<file path="config.mk">
export PLATFORM = asap7
export DESIGN_NAME = imem_port_arbiter
export DESIGN_NICKNAME = d
export VERILOG_FILES = /design/src/rtl/imem_port_arbiter.sv
export SDC_FILE = /design/constraint.sdc
export NUM_CORES = 1
export LEC_CHECK = 0
export ABC_AREA = 1
export CAP_MARGIN = 30
export CORE_MARGIN = 0.75
export CORE_UTILIZATION = 30
export CORNER = BC
export CTS_CLUSTER_DIAMETER = 25
export DETAILED_ROUTE_END_ITERATION = 12
export DONT_BUFFER_PORTS = 1
export PLACE_DENSITY = 0.51
export SETUP_SLACK_MARGIN = 50.0
export SLEW_MARGIN = 20
export SYNTH_ARGS = -nofsm -noshare
export SYNTH_HDL_FRONTEND = slang
export SYNTH_SLANG_ARGS = --single-unit
</file>
<file path="constraint.sdc">
# times in ps, capacitances in fF
create_clock -name clk -period 294 [get_ports clk]
set_input_delay 73.5 -clock clk [delete_from_list [all_inputs] [get_ports clk]]
set_output_delay 73.5 -clock clk [all_outputs]
set_load 2 [all_outputs]
</file>
<file path="src/rtl/imem_port_arbiter.sv">
// Single-port instruction/data RAM arbiter: fetch vs load/store, one access per cycle.
// Optional stall counters are enabled by defining IMEM_ARB_PERF_EN.
module imem_port_arbiter #(
  parameter int unsigned ADDR_W        = 10,
  parameter int unsigned DATA_W        = 17,
  parameter int unsigned MAX_LS_STREAK = 4
) (
  input  logic              clk,
  input  logic              rst,
  input  logic              fetch_req_i,
  input  logic [ADDR_W-1:0] fetch_addr_i,
  input  logic              fetch_flush_i,
  output logic              fetch_gnt_o,
  output logic [DATA_W-1:0] fetch_rdata_o,
  output logic              fetch_rvalid_o,
  input  logic              ls_valid_i,
  input  logic              ls_store_en_i,
  input  logic [ADDR_W-1:0] ls_addr_i,
  input  logic [DATA_W-1:0] ls_wdata_i,
  output logic              ls_gnt_o,
  output logic [DATA_W-1:0] ls_rdata_o,
  output logic              ls_rvalid_o,
  output logic              mem_en_o,
  output logic              mem_we_o,
  output logic [ADDR_W-1:0] mem_addr_o,
  output logic [DATA_W-1:0] mem_wdata_o,
  input  logic [DATA_W-1:0] mem_rdata_i
`ifdef IMEM_ARB_PERF_EN
  ,
  output logic [15:0]       perf_fetch_stall_o,
  output logic [15:0]       perf_ls_stall_o
`endif
);

  localparam int unsigned STREAK_W = $clog2(MAX_LS_STREAK + 1);

  typedef enum logic [1:0] {
    OWN_NONE  = 2'd0,
    OWN_FETCH = 2'd1,
    OWN_LOAD  = 2'd2
  } owner_e;

  owner_e              owner_q;
  logic [STREAK_W-1:0] streak_q;
  logic                streak_full;
  logic                fetch_win;
  logic                ls_win;
  logic                ls_wr;

  // Winner selection; state updates use the ungated winners, outputs are gated by reset.
  always_comb begin
    streak_full = (streak_q == STREAK_W'(MAX_LS_STREAK));
    fetch_win   = fetch_req_i & ~fetch_flush_i & (~ls_valid_i | streak_full);
    ls_win      = ls_valid_i & ~fetch_win;
    ls_wr       = ls_win & ls_store_en_i;
  end

  always_comb begin
    fetch_gnt_o    = 1'b0;
    ls_gnt_o       = 1'b0;
    mem_en_o       = 1'b0;
    mem_we_o       = 1'b0;
    mem_addr_o     = '0;
    mem_wdata_o    = '0;
    fetch_rvalid_o = 1'b0;
    ls_rvalid_o    = 1'b0;
    fetch_rdata_o  = '0;
    ls_rdata_o     = '0;
    if (!rst) begin
      fetch_gnt_o    = fetch_win;
      ls_gnt_o       = ls_win;
      mem_en_o       = fetch_win | ls_win;
      mem_we_o       = ls_wr;
      if (fetch_win) begin
        mem_addr_o = fetch_addr_i;
      end else if (ls_win) begin
        mem_addr_o = ls_addr_i;
      end
      if (ls_wr) begin
        mem_wdata_o = ls_wdata_i;
      end
      // A restart in the response cycle squashes the in-flight fetch return.
      fetch_rvalid_o = (owner_q == OWN_FETCH) & ~fetch_flush_i;
      ls_rvalid_o    = (owner_q == OWN_LOAD);
      fetch_rdata_o  = mem_rdata_i;
      ls_rdata_o     = mem_rdata_i;
    end
  end

  always_ff @(posedge clk or posedge rst) begin
    if (rst) begin
      owner_q  <= OWN_NONE;
      streak_q <= '0;
    end else begin
      if (fetch_win) begin
        owner_q <= OWN_FETCH;
      end else if (ls_win && !ls_store_en_i) begin
        owner_q <= OWN_LOAD;
      end else begin
        owner_q <= OWN_NONE;
      end
      // Streak only counts load/store wins that made a waiting fetch lose.
      if (fetch_win || !fetch_req_i) begin
        streak_q <= '0;
      end else if (ls_win && !streak_full) begin
        streak_q <= streak_q + STREAK_W'(1);
      end
    end
  end

`ifdef IMEM_ARB_PERF_EN
  always_ff @(posedge clk or posedge rst) begin
    if (rst) begin
      perf_fetch_stall_o <= '0;
      perf_ls_stall_o    <= '0;
    end else begin
      if (fetch_req_i && !fetch_win && !(&perf_fetch_stall_o)) begin
        perf_fetch_stall_o <= perf_fetch_stall_o + 16'd1;
      end
      if (ls_valid_i && !ls_win && !(&perf_ls_stall_o)) begin
        perf_ls_stall_o <= perf_ls_stall_o + 16'd1;
      end
    end
  end
`endif

endmodule

</file>
# Word-level counts from Yosys, hierarchy flattened
# Cells that the tools add are included.
dict set report classes {
  add_sub_neg 1
  eq_ne 3
  mux 16
  n_bitwise 10
  reduce_logical 7
}
# op count
set ops {}
lappend ops {{2-to-1 mux 17 bit} 3}
lappend ops {{2-to-1 mux 10 bit} 3}
lappend ops {{2-to-1 mux 1 bit} 6}
lappend ops {{2-to-1 mux 3 bit} 2}
lappend ops {{bitwise AND 1 bit} 5}
lappend ops {{2-to-1 mux 2 bit} 2}
lappend ops {{adder 3 x 1 -> 3 bit (second input constant)} 1}
lappend ops {{equality test 3 bit (second input constant)} 1}
lappend ops {{zero test 1 bit} 3}
lappend ops {{NOT 1 bit} 3}
lappend ops {{equality test 2 x 1 -> 1 bit (second input constant)} 1}
lappend ops {{equality test 2 bit (second input constant)} 1}
lappend ops {{logical AND 1 bit} 2}
lappend ops {{bitwise OR 1 bit} 2}
lappend ops {{nonzero test 2 bit} 1}
lappend ops {{logical OR 1 bit} 1}
dict set report word_totals {
  register_bits 5
  input_bits 60
  output_inout_bits 67
  word_cells 39
}

# Depth between registers and ports, before layout
# Gate-level depths: netlist of run 1.
dict set report logic_depth {
  ltp_word 8
  depth_mapped 7
  depth_no_buf 6
}

# Worst setup path before layout of run 1
# No wires, ideal clock.
dict set report synth_path {
  path_type {input-to-output}
  start {input fetch_req_i}
  end {output mem_wdata_o[10]}
  arrival_time_ps 181.5
  setup_slack_ps 39.0
  path_stages 6
  path_buffers 1
  path_cell_list {INVx1 -> NOR2x1 -> AOI21x1 -> NAND3x2 -> BUFx6f -> NOR2x2}
}
dict set report synth_between {
  elab_chain_cells 7
}
# item line
set synth_rtl {}
lappend synth_rtl {{from (decl)} 10} ;# input logic fetch_req_i,
lappend synth_rtl {{bitwise AND 1 bit (2 in a row)} 53} ;# fetch_win = fetch_req_i & ~fetch_flush_i & (~ls_valid_i | streak_full);
lappend synth_rtl {{NOT 1 bit} 54} ;# ls_win = ls_valid_i & ~fetch_win;
lappend synth_rtl {{bitwise AND 1 bit} 54}
lappend synth_rtl {{bitwise AND 1 bit} 55} ;# ls_wr = ls_win & ls_store_en_i;
lappend synth_rtl {{2-to-1 mux 17 bit} 79} ;# if (ls_wr) begin
lappend synth_rtl {{2-to-1 mux 17 bit} 69} ;# if (!rst) begin
lappend synth_rtl {{to (decl)} 26} ;# output logic [DATA_W-1:0] mem_wdata_o,
# Every way passes these cells.

# Worst setup path after layout of run 1
dict set report layout_path {
  start {input rst}
  end {output mem_addr_o[5]}
}
dict set report layout_between {
  elab_chain_cells 1
}
# item line
set layout_rtl {}
lappend layout_rtl {{from (decl)} 9} ;# input logic rst,
lappend layout_rtl {{2-to-1 mux 10 bit} 69}
lappend layout_rtl {{to (decl)} 25} ;# output logic [ADDR_W-1:0] mem_addr_o,
# Every way passes these cells.

==> results.ini, run 1 <==
[run_status]
status=finished, final reports clean

[worst_hold_path]
hold_path_class=in2reg
hold_start=fetch_req_i
min_path_cells=2
whs_endpoint=streak_q[0]$_DFFE_PP0P_

[finish]
final_cells=197
drive_gt1_share_pct=42.1
nFillCells=259
mostFrequentLayoutCells=INVx1, AND2x2, NAND3x1
area_delta_synth_final_pct=18.2
nNetsFinal=206
final_common_cell=INVx1
n_antenna_cell=0

[clock_network]
clock-sinks=5
clk_pin_slew_ps=9
cts_tree=done
cts_buffers=3
cts_htree_levels=1
cts_root_buf=BUFx2
clock_latency_ps=26
max-clock-path-buffers=2

[synth]
syn-mean-instance-area_um2=0.104
syn-cell-area_um2=15.3
synthFlopType=DFFASRHQNx1
seq_area_frac_synth_pct=12.4
ys_seq_elements=5
yosysTopAreaCellShare_pct=22.0
yosys.area.top_type=NAND3x1
netlist_instances=147
ys.warnings.count=1
post_synth_num_cell_types=20
yosys-top-cells-area=NAND3x1, DFFASRHQNx1, AND2x2
synthArstFlopShare_pct=100

[timing]
slew_headroom_pct=77.3
hold_viol=0
timing.fmax_mhz=4040
finalMaxSlewViolations=0
min_period_ps=248
fin_skew_ps=1.27
timing.final.setup_violations=0
tns_ps=0
tightest_slew_ps=72.7
rsz0062_at_grt=yes
fin_crit_sh_pct=84.2

[route]
drt-m2-wl_um=106
dr.max_layer_used=M5
vias_per_cell=5.69
drcViolationCount=0
routed_wl_um=359
wl_m3_um=154
dr_total_vias=1121
antenna_left=0
wl_m4_um=53
drt_first_iter_violations=16
routedWlPerCell_um=1.82
drtPass1Iterations=2

[power]
p_leak_nw=11.1
vdd_ir_drop_max_v=0.00129
cellPowerDensity_mw_per_mm2=5650

[floorplan]
fp-row-count=26
initial_core_util_pct=30.6
dieArea_um2=74.6
io-pin-count=127
coreArea_um2=50.0
die_height_um=8.64
fp.dieW_um=8.64

[critical_path]
arrival_ps=174
r2r_end=owner_q[1]$_DFF_PP0_
critPathMaxFanout=29
crit_type=in2out
end_kind=primary output
worstSetupStartpointType=input port
reg2regPathDepth=6
r2r_start=streak_q[1]$_DFFE_PP0P_
required_ps=221
ff2ff_setup_slack_ps=139

[grt]
grt_pass1_vias=1216
grt-ovfl-total=0
grt_pass1_wl_um=530
grt_use_total_pct=5.54
grt_max_degree=30

[placement]
dp_hpwl_um=295
dp.cells=184
io_buffer_count=0
place_congestion=0.513

[job]
maxCapViolCount=0

cell families (layout without fill, tap and decap cells):
kind of cell / after synthesis / after routing / share of synthesized area, %
AOI/OAI and AO/OA: 4 / 4 / 3.24
buffers and inverters: 54 / 48 / 20.8
other: 1 / 5 / 0.286
and+or+nand+nor: 81 / 81 / 61.2
xor gates and xnor gates: 2 / 2 / 2.10
DFF: 5 / 5 / 12.4
flip-flops by register name, summed over array words and instances, names as in the netlist:
signal	count
owner_q	2
streak_q	3
Yosys cell counts (2+ instances only):
cell,count
INVx1,29
BUFx2,21
NAND3x1,21
AND2x2,18
NAND2x1,16
NOR2x1,13
NOR2x2,9
DFFASRHQNx1,5
AOI21x1,2
BUFx3,2
XOR2x2,2
report_power, final:
group          total [mW]  internal (mW)  switching, mW
sequential         0.0184         0.0176       0.000763
combinational      0.0554         0.0192         0.0362
clock              0.0284         0.0178         0.0106
total               0.102         0.0546         0.0475
how the worst max path moves through the flow:
stage	startpoint	end	slack, ps
floorplan	fetch_req_i	mem_wdata_o[10]	50
global placement	fetch_req_i	mem_wdata_o[14]	50
detailed placement	rst	mem_addr_o[5]	47
CTS	streak_q[0]$_DFFE_PP0P_	mem_addr_o[5]	52
global route	streak_q[0]$_DFFE_PP0P_	mem_wdata_o[8]	45
finish	rst	mem_addr_o[5]	46
layout make-up:
| class | count | area (um^2) | area share (%) |
|---|---|---|---|
| multi-input cells | 87 | 11.1 | 61.2 |
| flip-flops and latches | 5 | 1.90 | 10.5 |
| repair buffers | 14 | 1.72 | 9.52 |
| well taps | 52 | 1.52 | 8.39 |
| inverters | 30 | 1.37 | 7.58 |
| clock buffers | 4 | 0.292 | 1.61 |
| tie cells | 5 | 0.219 | 1.21 |
worst max-delay path: stages:
cell and delay [ps]:
INVx1 12, BUFx5 36, NAND3x1 30, NAND2x2 10
metal layers:
metal | vias to the layer above | track usage [%]
M1 | 400 | -
M2 | 493 | 8.18
M3 | 136 | 10.4
M4 | 92 | 4.80
M5 | 0 | 4.12
M6 | 0 | 0
M7 | - | 0
stage by stage:
step	util [%]	setup WS [ps]	total power [mW]	cell area [um^2]	hold slack (ps)
after floorplan	-	50.2	0.0687	15.7	59.7
final	36.1	46.3	0.102	18.1	47.1
after global placement	31.4	50.3	0.0660	15.7	64.0
after global routing	36.1	45.0	0.107	18.1	45.9
after CTS	33.5	51.7	0.0986	16.8	46.3
after detailed placement	31.4	47.3	0.0664	15.7	65.0
what timing repair did:
action,4_1_cts,5_1_grt
resized for setup,9,16
endpoints found under the hold margin,0,0
setup endpoints to repair,23,13
gates cloned,0,2
hold buffers,0,0
pin swaps,1,7
setup buffers,5,2
(Power assumes the default switching activity.)
==> inputs of run 2 (changes only) <==
--- a/config.mk
+++ b/config.mk
@@ -5,7 +5,7 @@
 export SDC_FILE = /design/constraint.sdc
 export NUM_CORES = 1
 export LEC_CHECK = 0
-export ABC_AREA = 1
+export ABC_AREA = 0
 export CAP_MARGIN = 30
 export CORE_MARGIN = 0.75
 export CORE_UTILIZATION = 30
==> constraint.sdc (replaced) <==
# times in ps, capacitances in fF
create_clock -name clk -period 230 [get_ports clk]
set_input_delay 57.5 -clock clk [delete_from_list [all_inputs] [get_ports clk]]
set_output_delay 57.5 -clock clk [all_outputs]
set_load 2 [all_outputs]
==> run 2 against run 1 <==
Net effect:
- worst hold slack got worse by 19 ps
- area after synthesis fell by 11%
- clock-buffer cell count is the same
- clock skew about the same
- die area decreased by 9.3%
- register-to-register slack got worse by 63 ps
- via count shrank 0.98%
- critical path depth up 1
==> results.ini, run 2 <==
[finish]
final_common_cell=AND3x1
nNetsFinal=184
largest_reg_flops=3
mostFrequentLayoutCells=AND3x1, AND2x4, AND2x2
top_register=streak_q
drive_gt1_share_pct=56.1
nFillCells=229
reg.largest.list=streak_q (3), owner_q (2)
n_antenna_cell=0
area_delta_synth_final_pct=10.4
seq_area_um2=1.90
multi_input_area_um2=9.49

[timing]
timing.fmax_mhz=4360
min_period_ps=229
tns_ps=0
tightest_slew_ps=47.0
hold_slack_ps=27.8
timing.final.setup_violations=0
hold_viol=0
fin_crit_sh_pct=99.7
fin_skew_ps=1.22
finalMaxSlewViolations=0
slew_headroom_pct=85.3
rsz0062_at_grt=yes

[clock_network]
ctsHoldBuffers=0
clock_latency_ps=27
clock-sinks=5
cts_tree=done
cts_buffers=3
clk_pin_slew_ps=10
cts_htree_levels=1
max-clock-path-buffers=2
cts_root_buf=BUFx2

[synth]
synthFlopType=DFFASRHQNx1
syn-mean-instance-area_um2=0.102
netlist_instances=133
yosys-top-cells-area=AND2x2, AND3x1, DFFASRHQNx1
syn-cell-area_um2=13.6
ys.warnings.count=1
yosysTopAreaCellShare_pct=17.4
ys_seq_elements=5
seq_area_frac_synth_pct=13.9
post_synth_num_cell_types=21
synthTopCellsByCount=AND2x2, AND3x1, BUFx2, OA21x2, INVx1
yosys.area.top_type=AND2x2
synthArstFlopShare_pct=100

[grt]
grt_use_total_pct=6.75
grt_pass1_vias=1138
grt_pass1_wl_um=570
grt-ovfl-total=0
grt_max_degree=37

[run_status]
status=finished, final reports clean

[floorplan]
initial_core_util_pct=31.3
fp-row-count=24
io-pin-count=127
dieArea_um2=67.7
die_height_um=8.23
coreArea_um2=43.4
fp.dieW_um=8.23

[job]
maxCapViolCount=0

[route]
routed_wl_um=384
vias_per_cell=6.49
dr_total_vias=1110
drt_first_iter_violations=8
antenna_left=0
routedWlPerCell_um=2.25
drtPass1Iterations=2
drcViolationCount=0

[placement]
io_buffer_count=0
place_congestion=0.529
dp_hpwl_um=312

[critical_path]
ff2ff_setup_slack_ps=76
critPathMaxFanout=12
end_kind=primary output
arrival_ps=172
worstSetupStartpointType=register
required_ps=173
crit_type=reg2out

[power]
p_leak_nw=11.0
cellPowerDensity_mw_per_mm2=8220
vdd_ir_drop_max_v=0.00119

[worst_hold_path]
hold_path_class=in2reg

==> run 2: report_power, final <==
group,internal [mW],switching (mW),total [mW],leakage (nW)
Clock,0.0228,0.0147,0.0376,0.174
Combinational,0.0294,0.0328,0.0622,10.3
Sequential,0.0226,0.000887,0.0235,0.526
==> run 2: path summary, 6_finish.rpt <==
kind	from	endpoint	depth (start not counted)
worst max-delay path	streak_q[0]$_DFFE_PP0P_	mem_addr_o[4]	5
worst min-delay path	fetch_req_i	streak_q[1]$_DFFE_PP0P_	1
worst max register to register	streak_q[1]$_DFFE_PP0P_	streak_q[1]$_DFFE_PP0P_	6
worst min register to register	streak_q[0]$_DFFE_PP0P_	streak_q[0]$_DFFE_PP0P_	3
max in group asynchronous	rst	streak_q[0]$_DFFE_PP0P_	2
min in group asynchronous	rst	owner_q[1]$_DFF_PP0_	2
==> run 2: layout make-up <==
cell class                      instances  area share, %
Multi-Input combinational cell         88           63.3
Sequential cell                         5           12.6
Tap cell                               48           9.33
Timing Repair Buffer                   10           7.77
Inverter                               11           3.60
Clock buffer                            4           1.94
Tie cell                                5           1.46
==> run 2: cell families (layout without fill, tap and decap cells) <==
group / Yosys count / in the layout / share of synthesized area [%]
AOI/OAI and AO/OA: 16 / 16 / 13.3
xor gates and xnor gates: 1 / 1 / 1.18
buffers and inverters: 39 / 25 / 21.1
DFF: 5 / 5 / 13.9
other: 1 / 5 / 0.322
and+or+nand+nor: 71 / 71 / 50.1
==> run 2: metal layers <==
metal | global-route usage (%) | routed length [um] | up-vias
M6 | 0.615 | 2 | 0
M3 | 12.3 | 162 | 128
M4 | 5.97 | 72 | 85
M2 | 10.9 | 104 | 504
M1 | - | - | 389
M7 | 0 | 0 | -
M5 | 4.02 | 41 | 4
==> run 2: timing repair <==
item / in CTS / in global routing
setup buffers: 3 / 0
pin swaps: 3 / 2
resized for setup: 8 / 11
endpoints found under the hold margin: 0 / 0
setup endpoints to repair: 66 / 64
cloned: 1 / 0
==> run 2: critical path, stage by stage, from the launching register on <==
cell         delay (ps)
DFFASRHQNx1          43
INVx1                10
OR5x1                38
BUFx6f               19
AND3x1               15
OA21x2               19
==> run 2: through the flow <==
stage               power (mW)  instance area, um^2  util, %  std cells  setup slack [ps]
floorplan               0.0886                 14.2        -        137              12.8
global placement        0.0794                 13.5     31.2        163              21.8
detailed placement      0.0795                 13.5     31.2        163              20.3
CTS                      0.120                 14.4     33.3        171              2.46
global route             0.129                 15.0     34.6        171             -5.44
finish                   0.123                 15.0     34.6        171             0.637
==> inputs of run 3 (changes only) <==
==> constraint.sdc (replaced) <==
# times in ps, capacitances in fF
create_clock -name clk -period 230 [get_ports clk]
set_input_delay 11.5 -clock clk [delete_from_list [all_inputs] [get_ports clk]]
set_output_delay 11.5 -clock clk [all_outputs]
set_load 2 [all_outputs]
==> run 3 against run 2 <==
Net effect:
- power shrank 4.6%
- clock skew shrank 0.30 ps
- combinational power shrank 6.6%
- sequential power is essentially flat
- die area is the same
- wire length shrank 4.2%
- sequential cell count is the same
- clock power shrank 5%
- first-iteration DRC count grew 88%
- core utilization shrank 1.0 points
- global-route usage shrank 0.30 points
- critical path type unchanged
- highest routed layer is now M5
==> results.ini, run 3 (synthesis gave the netlist of run 2 again) <==
[floorplan]
dieArea_um2=67.7
coreArea_um2=43.4
io-pin-count=127
fp-row-count=24
fp.dieW_um=8.23
initial_core_util_pct=31.3
die_height_um=8.23

[power]
pwr-share-comb_pct=49.4
vdd_ir_drop_max_v=0.00177
p_int_uw=71.6
p_switching_uw=46.0
cellPowerDensity_mw_per_mm2=8080
p_leak_nw=10.3
p_clk_share_pct=30.5
netSwitchingFraction_pct=39.1
power_frac_seq_pct=20.0

[finish]
design_area_um2=14.6
drive_gt1_share_pct=55.5
top_register=streak_q
final_cells=176
mostFrequentLayoutCells=AND3x1, AND2x2, OA21x2
nNetsFinal=189
largest_reg_flops=3
n_antenna_cell=0
area_delta_synth_final_pct=7.08
reg.largest.list=streak_q (3), owner_q (2)
final_common_cell=AND3x1

[critical_path]
arrival_ps=174
worstSetupStartpointType=register
required_ps=219
path_cells=INVx1, OR5x1, AND4x2, BUFx6f, AND2x4
cp-startpoint=streak_q[0]$_DFFE_PP0P_
cp_slowest_cell=DFFASRHQNx1
end_kind=primary output
crit_buf_inv=2
crit_type=reg2out
worst_path_dominant_cell_family=simple AND/OR/NAND/NOR gates
critPathMaxFanout=8
slowest_delay_ps=42
r2r_start=streak_q[0]$_DFFE_PP0P_

[clock_network]
max-clock-path-buffers=2
cts_htree_levels=1
clock-sinks=5
cts_tree=done
cts_buffers=3
clk_pin_slew_ps=9
cts_root_buf=BUFx2
clock_latency_ps=26

[placement]
io_buffer_count=0
dp_hpwl_um=298
place_ws_ps=51.0
dp.cells=160
place_congestion=0.530
dpl_cell_area_um2=13.0

[timing]
fin_crit_sh_pct=80.7
timing.fmax_mhz=5390
tightest_slew_ps=52.4
timing.final.ws_setup_ps=44.4
slew_headroom_pct=83.6
hold_viol=0
rsz0062_at_grt=yes
finalMaxSlewViolations=0
min_period_ps=186
tns_ps=0
fin_skew_ps=0.924
hold_slack_ps=1.34
timing.final.setup_violations=0

[grt]
grt_pass1_wl_um=552
grt_use_total_pct=6.45
grt_max_degree=29
grt-ovfl-total=0
grt_pass1_vias=1156

[worst_hold_path]
hold_path_class=in2reg
hold_start=fetch_req_i

[route]
routed_wl_um=368
drcViolationCount=0
vias_per_cell=6.34
antenna_left=0
dr_total_vias=1115
routedWlPerCell_um=2.09
drt_first_iter_violations=15
drtPass1Iterations=4

[run_status]
status=finished, final reports clean

[job]
maxCapViolCount=0

==> run 3: cell types whose count changed in the layout (fill, tap and decap cells not counted), moves of 2 or more <==
cell / previous run / this run
AND2x2: 17 / 26
AND2x4: 19 / 10
BUFx2: 4 / 10
BUFx6f: 5 / 3
INVx1: 8 / 10
==> run 3: worst paths after layout <==
check	to	slack [ps]	cells after the start
setup / recovery	mem_wdata_o[11]	44	5
hold / removal	streak_q[2]$_DFFE_PP0P_	1	2
setup reg to reg	owner_q[1]$_DFF_PP0_	65	7
hold reg to reg	streak_q[0]$_DFFE_PP0P_	65	3
max in group asynchronous	streak_q[0]$_DFFE_PP0P_	196	2
min in group asynchronous	owner_q[1]$_DFF_PP0_	16	2
==> run 3: repair_timing <==
| action | 4_1_cts | 5_1_grt |
|---|---|---|
| setup buffers | 3 | 1 |
| pin swaps | 2 | 1 |
| hold buffers | 6 | 0 |
| setup endpoints to repair | 28 | 27 |
| gates cloned | 2 | 0 |
| hold endpoints to repair | 3 | 0 |
| gates resized for setup | 8 | 1 |
==> run 3: metrics by stage <==
stage	power, mW	util, %
2_1_floorplan	0.0854	-
3_3_place_gp	0.0766	30.1
3_5_place_dp	0.0768	30.1
4_1_cts	0.119	33.2
5_1_grt	0.123	33.5
6_report	0.118	33.5
==> run 3: layout make-up <==
type                       instances  area, um^2
tap                               48        1.40
tie                                5       0.219
clock buffer                       4       0.292
multi-input combinational         88        8.85
fill                             239        28.8
timing repair buffer              15        1.40
sequential                         5        1.90
inverter                          11       0.496
==> run 3: power groups by stage <==
| stage | registers [mW] | clock network (mW) | logic [mW] |
|---|---|---|---|
| floorplan | 0.0240 | 0 | 0.0614 |
| global placement | 0.0248 | 0 | 0.0518 |
| detailed placement | 0.0249 | 0 | 0.0519 |
| CTS | 0.0235 | 0.0369 | 0.0584 |
| global route | 0.0236 | 0.0383 | 0.0609 |
| finish | 0.0235 | 0.0359 | 0.0581 |
==> run 3: per-layer routing <==
metal  wire (um)  global-route usage, %  up-vias
M1             -                      -      399
M2           105                   11.2      498
M3           145                   11.4      135
M4            71                   5.78       83
M5            47                   3.69        0
M6             0                      0        0
M7             0                      0        -
